[config.mk]
export PLATFORM = ihp-sg13g2
export DESIGN_NAME = uart_rx
export DESIGN_NICKNAME = d
export VERILOG_FILES = /design/src/rtl/uart_rx.sv
export SDC_FILE = /design/constraint.sdc
export NUM_CORES = 1
export LEC_CHECK = 0
export ABC_AREA = 0
export BUFFER_PORTS_ARGS = -buffer_cell sg13g2_buf_2
export CORE_ASPECT_RATIO = 0.9
export CORE_MARGIN = 17
export CORE_UTILIZATION = 53
export CTS_CLUSTER_DIAMETER = 200
export CTS_CLUSTER_SIZE = 7
export DETAILED_ROUTE_END_ITERATION = 16
export GPL_TIMING_DRIVEN = 0
export PLACE_DENSITY = 0.76
export REMOVE_ABC_BUFFERS = 1
export SLEW_MARGIN = 20
export SYNTH_ARGS = -nofsm -noshare
export SYNTH_HDL_FRONTEND = slang
export SYNTH_SLANG_ARGS = --single-unit
[constraint.sdc]
create_clock -name clk -period 1.21 [get_ports clk]
set_input_delay 0.242 -clock clk [delete_from_list [all_inputs] [get_ports clk]]
set_output_delay 0.242 -clock clk [all_outputs]
set_load 0.02 [all_outputs]
[src/rtl/uart_rx.sv]
// 8N1 UART receiver: synchronises rx, finds the start bit's falling edge and
// samples each data bit at its centre, then presents the byte with a one-clk done pulse.
module uart_rx #(
  parameter int freq      = 100_000_000,
  parameter int baud_rate = 9600
) (
  input  logic       clk,
  input  logic       rst,
  input  logic       rx,
  output logic       done,
  output logic [7:0] rx_out
);

  localparam int CLKS_PER_BIT = freq / baud_rate + 1;
  localparam int HALF_BIT     = CLKS_PER_BIT / 2;
  localparam int CNT_W        = $clog2(CLKS_PER_BIT + 1);

  localparam logic [CNT_W-1:0] HALF_LAST = CNT_W'(HALF_BIT - 1);
  localparam logic [CNT_W-1:0] BIT_LAST  = CNT_W'(CLKS_PER_BIT - 1);

  typedef enum logic [1:0] {
    S_IDLE  = 2'd0,
    S_START = 2'd1,
    S_DATA  = 2'd2,
    S_DONE  = 2'd3
  } state_t;

  state_t           r_state;
  logic [CNT_W-1:0] r_clk_cnt;
  logic [2:0]       r_bit_idx;
  logic [7:0]       r_shift;
  logic             r_done;
  logic [7:0]       r_rx_out;
  logic             r_rx_meta;
  logic             r_rx_s;
  logic             r_rx_d;

  state_t           w_state_nxt;
  logic [CNT_W-1:0] w_clk_cnt_nxt;
  logic [2:0]       w_bit_idx_nxt;
  logic [7:0]       w_shift_nxt;
  logic             w_done_nxt;
  logic [7:0]       w_rx_out_nxt;

  assign done   = r_done;
  assign rx_out = r_rx_out;

  // Two-flop synchroniser plus one delayed copy for falling-edge detection; resets to idle-high.
  always_ff @(posedge clk or posedge rst) begin
    if (rst) begin
      r_rx_meta <= 1'b1;
      r_rx_s    <= 1'b1;
      r_rx_d    <= 1'b1;
    end else begin
      r_rx_meta <= rx;
      r_rx_s    <= r_rx_meta;
      r_rx_d    <= r_rx_s;
    end
  end

  // FSM state, counters, shift register and registered outputs.
  always_ff @(posedge clk or posedge rst) begin
    if (rst) begin
      r_state   <= S_IDLE;
      r_clk_cnt <= '0;
      r_bit_idx <= 3'd0;
      r_shift   <= 8'h00;
      r_done    <= 1'b0;
      r_rx_out  <= 8'h00;
    end else begin
      r_state   <= w_state_nxt;
      r_clk_cnt <= w_clk_cnt_nxt;
      r_bit_idx <= w_bit_idx_nxt;
      r_shift   <= w_shift_nxt;
      r_done    <= w_done_nxt;
      r_rx_out  <= w_rx_out_nxt;
    end
  end

  // Next-state logic: counters are cleared (never wrapped) at every sample point.
  always_comb begin
    w_state_nxt   = r_state;
    w_clk_cnt_nxt = r_clk_cnt;
    w_bit_idx_nxt = r_bit_idx;
    w_shift_nxt   = r_shift;
    w_done_nxt    = 1'b0;
    w_rx_out_nxt  = r_rx_out;

    case (r_state)
      S_IDLE: begin
        // Only a 1->0 transition starts a frame; a line already low is ignored.
        if (r_rx_d && !r_rx_s) begin
          w_clk_cnt_nxt = '0;
          w_state_nxt   = S_START;
        end else begin
          w_clk_cnt_nxt = '0;
        end
      end

      S_START: begin
        if (r_clk_cnt == HALF_LAST) begin
          w_clk_cnt_nxt = '0;
          if (!r_rx_s) begin
            w_bit_idx_nxt = 3'd0;
            w_state_nxt   = S_DATA;
          end else begin
            w_state_nxt   = S_IDLE;
          end
        end else begin
          w_clk_cnt_nxt = r_clk_cnt + CNT_W'(1);
        end
      end

      S_DATA: begin
        if (r_clk_cnt == BIT_LAST) begin
          w_clk_cnt_nxt          = '0;
          w_shift_nxt[r_bit_idx] = r_rx_s;
          if (r_bit_idx == 3'd7) begin
            w_state_nxt = S_DONE;
          end else begin
            w_bit_idx_nxt = r_bit_idx + 3'd1;
          end
        end else begin
          w_clk_cnt_nxt = r_clk_cnt + CNT_W'(1);
        end
      end

      S_DONE: begin
        // Whole byte is published at once so rx_out is never seen half-assembled.
        w_rx_out_nxt = r_shift;
        w_done_nxt   = 1'b1;
        w_state_nxt  = S_IDLE;
      end

      default: begin
        w_state_nxt   = S_IDLE;
        w_clk_cnt_nxt = '0;
      end
    endcase
  end

endmodule

==> metrics.cfg, run 1 <==
[run_status]
status=complete, but fails checks
violations=setup timing

[detailed_routing]
drc=0
detail_route.wl_per_cell_um=26.3
dr_wl_metal3_um=2670
vias=1724
first_iter_violations=162
via_per_inst=6.92
wl_um=6560
wl_metal2_um=3540
postRouteAntennaNets=0
wl_metal4_um=345
first_pass_iters=6

[grt]
grt_max_degree=9
antenna_found_initial=0
grt_pass1_vias=1718
grt_remaining_overflow=0
grt_pass1_wl_um=10400
grt_util_all_layers=0.0704

[worst_setup_path]
rrSetupSlack_ns=-0.07
cp.required_ns=1.32
path_cells=buf_8 > nor2b_2 > nand4_1 > nor4_2 > buf_2 > buf_1 > nand2_2 > mux2_1
criticalPathCategory=reg -> reg
cp_max_fo=6
end_kind=register
r2r_end=r_shift[0]
timing.rr.start=r_clk_cnt[5]
slowest_stage=dfrbpq_2
crit_start=r_clk_cnt[5]
cp-start-kind=register
cp.arrival_ns=1.38
slowest_delay_ns=0.20
reg2reg_depth=8

[synth]
seq_area_frac_synth=0.539
yosysWarnings=1
netlist.area_leader.share=0.539
ys_types=28
synth_area_um2=3550
syn-instance-count=199
postSynthAreaPerCell_um2=17.8
synth_comb_area_leader=simple AND/OR/NAND/NOR gates
synth-xor-area-share=0.00819
synthSimpleGateAreaFrac=0.253
ys_top_cells_by_area=dfrbpq_1, mux2_1, a21oi_1
yosysTopAreaCell=dfrbpq_1
synth_compound_area_frac=0.0818
ys_ff_latch=39
synthMuxAreaShare=0.0819

[hold_path]
hold_depth=2
hold_start=rx
holdPathEnd=r_rx_meta
min_path_type=in -> reg

[sta]
worst_pin_slew_ns=0.249
setup_viol=8
hold_viol_final=0
skew_ns=0.00708
slew-limit-headroom=0.901
final_max_slew_viol_count=0
fin_crit_ns=1.28
fmax_mhz=782
drv_fanout=0
rsz0062_at_grt=yes
post-route-period-util=1.06
hold_ws_ns=0.118
setup_ws_ns=-0.0682
fin_setup_tns_ns=-0.332

[final_layout]
syn2layout_area_growth_pct=16.2
antenna_cells=0
fill_cells=307
nets=253
drive_gt1_frac=0.225
instances_no_fill=249

[floorplan]
dieArea_um2=13400
pin_count=12
core_area_um2=6500
dieHeight_um=112
initial_utilization=0.546
tap_cells=0
fp-row-count=20
fp.dieW_um=120

[cts]
clkSinkCount=39
clockBufferDepth=2
ctsHoldBuffers=0
cts.clk_slew.worst_paths_ns=0.04
htreeDepth=3
cts_buffers=9
insertion_delay_ns=0.23
clock-root-buffer=buf_4
cts_tree=built

[placed_design]
post-place-cells=219
io_buffers=11
gp_congestion=0.436
dp_hpwl_um=4150

[pwr]
total_power_mw=2.79
vdd_ir_drop_max_mv=12.2
power.density_nw_per_um2=677
p_leak_nw=174

[flow_run]
maxCapViolCount=0

synth_stat cells:
cell and count:
a21oi_1 16, a22oi_1 5, and2_1 3, and3_1 4
and4_1 6, buf_1 2, buf_2 3, buf_4 1
dfrbpq_1 39, inv_1 13, mux2_1 16, nand2_1 14
nand2b_1 7, nand3_1 9, nand4_1 6, nor2_1 14
nor2_2 2, nor2b_1 3, nor2b_2 2, nor3_1 12
nor3_2 1, nor4_1 5, nor4_2 2, o21ai_1 10
or2_1 1, or3_1 1, xnor2_1 1, xor2_1 1
where the power goes:
group,internal (mW),switching (mW)
Combinational,0.119,0.156
Clock,0.275,0.281
Sequential,1.87,0.0860
Total,2.27,0.523
how the worst max path moves through the flow:
stage                         to  slack (ns)
floorplan             r_shift[3]       -0.02
global placement    r_clk_cnt[3]       -0.22
detailed placement    r_shift[5]       -0.27
CTS                   r_shift[6]       0.001
global route          r_shift[0]       -0.12
finish                r_shift[0]       -0.07
cell type report:
cell class	instances	area, µm²	area share
inverters	13	72.6	0.0176
flip-flops and latches	39	1920	0.467
multi-input cells	141	1590	0.385
clock inverters	1	5.44	0.00132
repair buffers	46	401	0.0974
clock buffers	9	131	0.0317
flip-flops by register name (all words and copies together) (netlist names):
| signal | flops |
|---|---|
| done | 1 |
| r_bit_idx | 3 |
| r_clk_cnt | 14 |
| r_rx_d | 1 |
| r_rx_meta | 1 |
| r_rx_s | 1 |
| r_shift | 8 |
| r_state | 2 |
| rx_out | 8 |
cell families (layout without fill, tap and decap cells):
group | count (synthesis) | after routing
and+or+nand+nor | 92 | 92
DFF | 39 | 39
AOI/OAI and AO/OA | 31 | 31
buffers and inverters | 19 | 69
muxes | 16 | 16
xor gates and xnor gates | 2 | 2
routing by layer:
layer   vias up  share of wire  global-route usage
Metal2      809           0.54               0.184
Metal5        -              0                   0
Metal3       75           0.41               0.103
Metal4        0          0.053             0.00386
Metal1      840              -                   -
repair_timing:
action,CTS,global route
pin swaps,5,5
setup buffers,12,9
gates resized for setup,10,17
setup endpoints to repair,23,18
stage by stage:
| stage | setup slack, ns | utilization | instance area [µm²] |
|---|---|---|---|
| global placement | -0.221 | 0.553 | 3590 |
| global route | -0.124 | 0.634 | 4120 |
| detailed placement | -0.270 | 0.569 | 3700 |
| floorplan | -0.0246 | - | 3490 |
| CTS | 0.00120 | 0.615 | 3990 |
| finish | -0.0682 | 0.634 | 4120 |
worst max-delay path: cells and delay by family, from the launching register on:
kind | cells | cell delay (ns)
buffers and inverters | 3 | 0.31
flip-flops | 1 | 0.20
AND/OR/NAND/NOR | 4 | 0.52
multiplexers | 1 | 0.14
cells in the final DEF, fill, tap and decap left out, drive strengths merged, types with 7 or more instances in the layout:
master and count:
a21oi 16, buf 55, dfrbpq 39, inv 14, mux2 16, nand2 14
nand2b 7, nand3 9, nor2 16, nor3 13, nor4 7, o21ai 10
(Power assumes the default switching activity.)
==> inputs of run 2 (changes only) <==
--- a/config.mk
+++ b/config.mk
@@ -7,14 +7,17 @@
 export LEC_CHECK = 0
 export ABC_AREA = 0
 export BUFFER_PORTS_ARGS = -buffer_cell sg13g2_buf_2
+export CAP_MARGIN = 20
+export CELL_PAD_IN_SITES_DETAIL_PLACEMENT = 0
+export CELL_PAD_IN_SITES_GLOBAL_PLACEMENT = 1
 export CORE_ASPECT_RATIO = 0.9
 export CORE_MARGIN = 17
-export CORE_UTILIZATION = 53
+export CORE_UTILIZATION = 40
 export CTS_CLUSTER_DIAMETER = 200
 export CTS_CLUSTER_SIZE = 7
 export DETAILED_ROUTE_END_ITERATION = 16
 export GPL_TIMING_DRIVEN = 0
-export PLACE_DENSITY = 0.76
+export PLACE_DENSITY_LB_ADDON = 0.1
 export REMOVE_ABC_BUFFERS = 1
 export SLEW_MARGIN = 20
 export SYNTH_ARGS = -nofsm -noshare
==> run 2 against run 1 <==
The run still ends with setup timing unresolved. Clock-buffer cell count did not move. Clock skew barely moved. Wire length fell by 1.3%. Sequential share of layout area fell by 0.53 points. Cell area rose by 1.6%. Register-to-register slack improved by 0.06 ns. Worst hold slack improved by 0.011 ns. Worst setup slack improved by 0.057 ns. Global-route usage fell by 1.2 points. Combinational power fell by 4%. Highest routed layer unchanged.
==> metrics.cfg, run 2 (same netlist as run 1, synthesis figures left out) <==
[run_status]
status=complete, but fails checks
violations=setup timing

[grt]
grt_util_all_layers=0.0582
grt_pass1_wl_um=10700
grt_max_degree=9
grt_remaining_overflow=0
grt_pass1_vias=1723
antenna_found_initial=0

[cts]
clock-root-buffer=buf_4
cts.clk_slew.worst_paths_ns=0.04
clockBufferDepth=2
htreeDepth=3
cts_buffers=9
ctsHoldBuffers=0
cts_tree=built
insertion_delay_ns=0.22
clkSinkCount=39

[hold_path]
min_path_type=in -> reg
hold_depth=2

[final_layout]
regMostFlops=r_clk_cnt
fill_cells=517
syn2layout_area_growth_pct=18.1
antenna_cells=0
seqCellArea_um2=1930
nets=261
post-route-util=0.487
largest_register_ffs=14
final_cell_mix=buf_1, dfrbpq_1, buf_2, mux2_1, a21oi_1
instances_no_fill=257
multi_input_area_um2=1570
final_common_cell=buf_1
drive_gt1_frac=0.249
stdcell_area_um2=4190

[detailed_routing]
wl_um=6470
wl_metal2_um=3080
drc=0
postRouteAntennaNets=0
first_iter_violations=54
wl_metal4_um=321
vias=1636
first_pass_iters=4
dr_wl_metal3_um=3070
via_per_inst=6.37
detail_route.wl_per_cell_um=25.2

[worst_setup_path]
end_kind=register
cp_max_fo=5
path_cells=buf_8 > nor2b_2 > and4_2 > nand4_1 > buf_2 > buf_2 > nor2b_2 > mux2_1
criticalPathCategory=reg -> reg
slowest_stage=dfrbpq_2
cp.required_ns=1.32
rrSetupSlack_ns=-0.01
cp.arrival_ns=1.33
cp-start-kind=register
slowest_delay_ns=0.20
reg2reg_depth=8

[placed_design]
place_area_um2=3690
io_buffers=11
post-place-cells=218
dp_hpwl_um=4610
gp_congestion=0.480

[floorplan]
fp-row-count=23
fp.dieW_um=133
tap_cells=0
dieHeight_um=123
initial_utilization=0.412
core_area_um2=8600
pin_count=12
dieArea_um2=16400

[sta]
slew-limit-headroom=0.909
setup_viol=1
fin_crit_ns=1.22
drv_fanout=0
setup_ws_ns=-0.0112
post-route-period-util=1.01
skew_ns=0.00674
fmax_mhz=819
final_max_slew_viol_count=0
hold_ws_ns=0.129
hold_viol_final=0
worst_pin_slew_ns=0.229
rsz0062_at_grt=yes

[pwr]
power.density_nw_per_um2=663
p_leak_nw=293
vdd_ir_drop_max_mv=4.34

[flow_run]
maxCapViolCount=0

run 2: repair_timing:
action,4_1_cts,5_1_grt
gates resized for setup,21,17
pin swaps,7,8
setup buffers,18,12
endpoints found under the setup margin,30,25
gates cloned,0,0
run 2: routing by layer:
| layer | vias up | global-route usage | part of all wire |
|---|---|---|---|
| Metal1 | 859 | - | - |
| Metal2 | 733 | 0.126 | 0.48 |
| Metal3 | 44 | 0.105 | 0.47 |
| Metal4 | 0 | 0.00308 | 0.050 |
| Metal5 | - | 0 | 0 |
run 2: cell type report:
type / count / area share
clock inverters: 1 / 0.00130
multi-input cells: 141 / 0.376
repair buffers: 54 / 0.113
inverters: 13 / 0.0173
flip-flops and latches: 39 / 0.462
clock buffers: 9 / 0.0312
run 2: critical path, delay by kind of cell (launching register included):
kind	cells	cell delay, ns
multiplexers	1	0.16
AND/OR/NAND/NOR	4	0.47
flip-flops	1	0.20
buffers and inverters	3	0.27
run 2: worst paths after layout:
kind / from / endpoint
worst max-delay path: r_clk_cnt[5] / r_shift[1]
worst min-delay path: rx / r_rx_meta
worst max register to register: r_clk_cnt[5] / r_shift[1]
worst min register to register: r_rx_meta / r_rx_s
max in group asynchronous: rst / r_shift[2]
min in group asynchronous: rst / r_clk_cnt[10]
run 2: where the power goes:
group          internal, mW  total, mW  switching [mW]
sequential             1.88       1.96          0.0805
clock                 0.275      0.555           0.280
combinational         0.119      0.263           0.144
run 2: metrics by stage:
step                      total power [mW]  setup slack (ns)  setup TNS [ns]
after floorplan                       2.10           -0.0246         -0.0491
after global placement                2.16            -0.277          -12.35
after detailed placement              2.17            -0.316           -4.17
after CTS                             2.76           0.00221               0
after global routing                  2.90           -0.0754          -0.380
final                                 2.78           -0.0112         -0.0112
==> inputs of run 3 (changes only) <==
--- a/config.mk
+++ b/config.mk
@@ -5,14 +5,14 @@
 export SDC_FILE = /design/constraint.sdc
 export NUM_CORES = 1
 export LEC_CHECK = 0
-export ABC_AREA = 0
+export ABC_AREA = 1
 export BUFFER_PORTS_ARGS = -buffer_cell sg13g2_buf_2
 export CAP_MARGIN = 20
 export CELL_PAD_IN_SITES_DETAIL_PLACEMENT = 0
 export CELL_PAD_IN_SITES_GLOBAL_PLACEMENT = 1
 export CORE_ASPECT_RATIO = 0.9
-export CORE_MARGIN = 17
-export CORE_UTILIZATION = 40
+export CORE_MARGIN = 20
+export CORE_UTILIZATION = 43
 export CTS_CLUSTER_DIAMETER = 200
 export CTS_CLUSTER_SIZE = 7
 export DETAILED_ROUTE_END_ITERATION = 16
==> run 3 against run 2 <==
The flow still finishes with violations (setup timing). Critical path depth grew 2. Global-route usage shrank 0.59 points. Final cell count shrank 1.2%. Sequential power is essentially flat. Utilization grew 5.2 points. Cell area shrank 6.2%. Maximum frequency shrank 6.2%. Wire length shrank 9.9%. Synthesized cell count grew 0.50%. Area after synthesis shrank 7.3%. Sequential share of layout area grew 2.7 points. Largest power group unchanged.
==> metrics.cfg, run 3 <==
[run_status]
status=complete, but fails checks
violations=setup timing

[flow_run]
maxCapViolCount=0

[placed_design]
dp_slack_ns=-0.262
post-place-cells=218
gp_congestion=0.467
io_buffers=11
dp_hpwl_um=4020

[pwr]
vdd_ir_drop_max_mv=8.29
power.density_nw_per_um2=797
total_power_mw=3.13
p_leak_nw=222

[final_layout]
antenna_cells=0
largest_register_ffs=14
drive_gt1_frac=0.236
final_common_cell=dfrbpq_1
regMostFlops=r_clk_cnt
final_cell_mix=dfrbpq_1, buf_1, nand2_1, inv_1, o21ai_1
syn2layout_area_growth_pct=19.4
fill_cells=435
nets=258
instances_no_fill=254

[detailed_routing]
via_per_inst=5.95
vias=1512
detail_route.wl_per_cell_um=23.0
first_pass_iters=4
drc=0
first_iter_violations=60
wl_um=5830
postRouteAntennaNets=0

[cts]
insertion_delay_ns=0.23
clockBufferDepth=2
cts.clk_slew.worst_paths_ns=0.04
clock-root-buffer=buf_4
ctsHoldBuffers=0
cts_buffers=9
htreeDepth=3
clkSinkCount=39
cts_tree=built

[grt]
grt_remaining_overflow=0
grt_max_degree=9
grt_pass1_wl_um=9480
antenna_found_initial=0
grt_util_all_layers=0.0522
grt_pass1_vias=1569

[synth]
synth_area_um2=3290
ys_ff_latch=39
yosysTopAreaCell=dfrbpq_1
seq_area_frac_synth=0.581
yosysWarnings=1
yosys-top-cells-count=dfrbpq_1, nand2_1, inv_1
ys_top_cells_by_area=dfrbpq_1, nand2_1, o21ai_1
synth.most_common_cell=dfrbpq_1
syn-instance-count=200
postSynthAreaPerCell_um2=16.4
ys.flop_type=dfrbpq_1
ys_types=19
netlist.area_leader.share=0.581

[sta]
hold_viol_final=0
slew-limit-headroom=0.897
rsz0062_at_grt=yes
drv_fanout=0
fin_setup_tns_ns=-0.736
fin_crit_ns=1.30
fmax_mhz=768
worst_pin_slew_ns=0.258
setup_ws_ns=-0.0921
final_max_slew_viol_count=0
setup_viol=14
skew_ns=0.00553
post-route-period-util=1.08

[worst_setup_path]
cp.arrival_ns=1.41
end_kind=register
timing.rr.start=r_clk_cnt[0]
criticalPathCategory=reg -> reg
cp_max_fo=4
cp.required_ns=1.31
crit_start=r_clk_cnt[0]
cp-start-kind=register

[floorplan]
core_area_um2=7280
dieHeight_um=123
tap_cells=0
pin_count=12
fp-row-count=21
initial_utilization=0.452
fp.dieW_um=132
dieArea_um2=16300

[hold_path]
min_path_type=in -> reg
hold_start=rx

-- run 3: changes by cell type in the layout (fill, tap and decap cells not counted), sizes merged, moves of 5 or more --
cell	previous run	this run
o21ai	10	19
and4	6	0
nand3	9	17
buf	63	56
nor3	13	8
a22oi	5	0
inv	14	28
mux2	16	7
nand2	14	36
a21oi	16	11
-- run 3: what timing repair did --
action / 4_1_cts / 5_1_grt
setup buffers: 16 / 12
resized for setup: 20 / 16
pin swaps: 11 / 12
setup endpoints to repair: 23 / 24
-- run 3: worst max-delay path, cell delays in order (launching register included) --
cell	delay, ns
dfrbpq_2	0.20
nand3_1	0.09
buf_4	0.10
buf_1	0.08
nor4_2	0.09
nand4_1	0.15
nand2b_1	0.13
nand3_1	0.14
inv_1	0.09
nand2_1	0.06
a21oi_1	0.06
-- run 3: worst paths after layout --
| check | endpoint | cells past startpoint | slack (ns) |
|---|---|---|---|
| worst min-delay path | r_rx_meta | 2 | 0.12 |
| max in group asynchronous | r_rx_meta | 4 | 0.33 |
| min in group asynchronous | r_shift[0] | 2 | 0.30 |
| worst max register to register | r_bit_idx[1] | 10 | -0.09 |
| worst min register to register | r_rx_s | 0 | 0.20 |
| worst max-delay path | r_bit_idx[1] | 10 | -0.09 |
-- run 3: power by group --
group          internal (mW)  switching [mW]
Sequential              1.92          0.0778
Combinational          0.197           0.369
Clock                  0.275           0.292
-- run 3: cell families (layout without fill, tap and decap cells) --
| kind of cell | after synthesis | count (layout) | synth area share |
|---|---|---|---|
| mux | 7 | 7 | 0.0386 |
| xor+xnor | 2 | 2 | 0.00883 |
| compound gates | 31 | 31 | 0.0866 |
| buf+inv | 30 | 84 | 0.0513 |
| simple gates | 91 | 91 | 0.233 |
| flops | 39 | 39 | 0.581 |
-- run 3: layout make-up --
cell class | instances | area (µm²) | area share
timing repair buffer | 47 | 381 | 0.0971
inverter | 27 | 163 | 0.0416
clock buffer | 9 | 131 | 0.0333
sequential | 39 | 1920 | 0.489
clock inverter | 1 | 5.44 | 0.00139
multi-input combinational | 131 | 1320 | 0.337
-- run 3: layer usage --
metal / share of wire / wire length (µm) / GRT usage / vias to the layer above
Metal3: 0.48 / 2810 / 0.0959 / 25
Metal1: - / - / - / 803
Metal4: 0.018 / 107 / 0 / 0
Metal2: 0.50 / 2910 / 0.115 / 684
Metal5: 0 / 0 / 0 / -
-- run 3: stage by stage --
| step | hold slack [ns] | cell area (µm²) | utilization |
|---|---|---|---|
| 2_1_floorplan | 0.184 | 3270 | - |
| 3_3_place_gp | 0.185 | 3370 | 0.462 |
| 3_5_place_dp | 0.184 | 3440 | 0.472 |
| 4_1_cts | 0.111 | 3790 | 0.521 |
| 5_1_grt | 0.104 | 3920 | 0.539 |
| 6_report | 0.121 | 3920 | 0.539 |
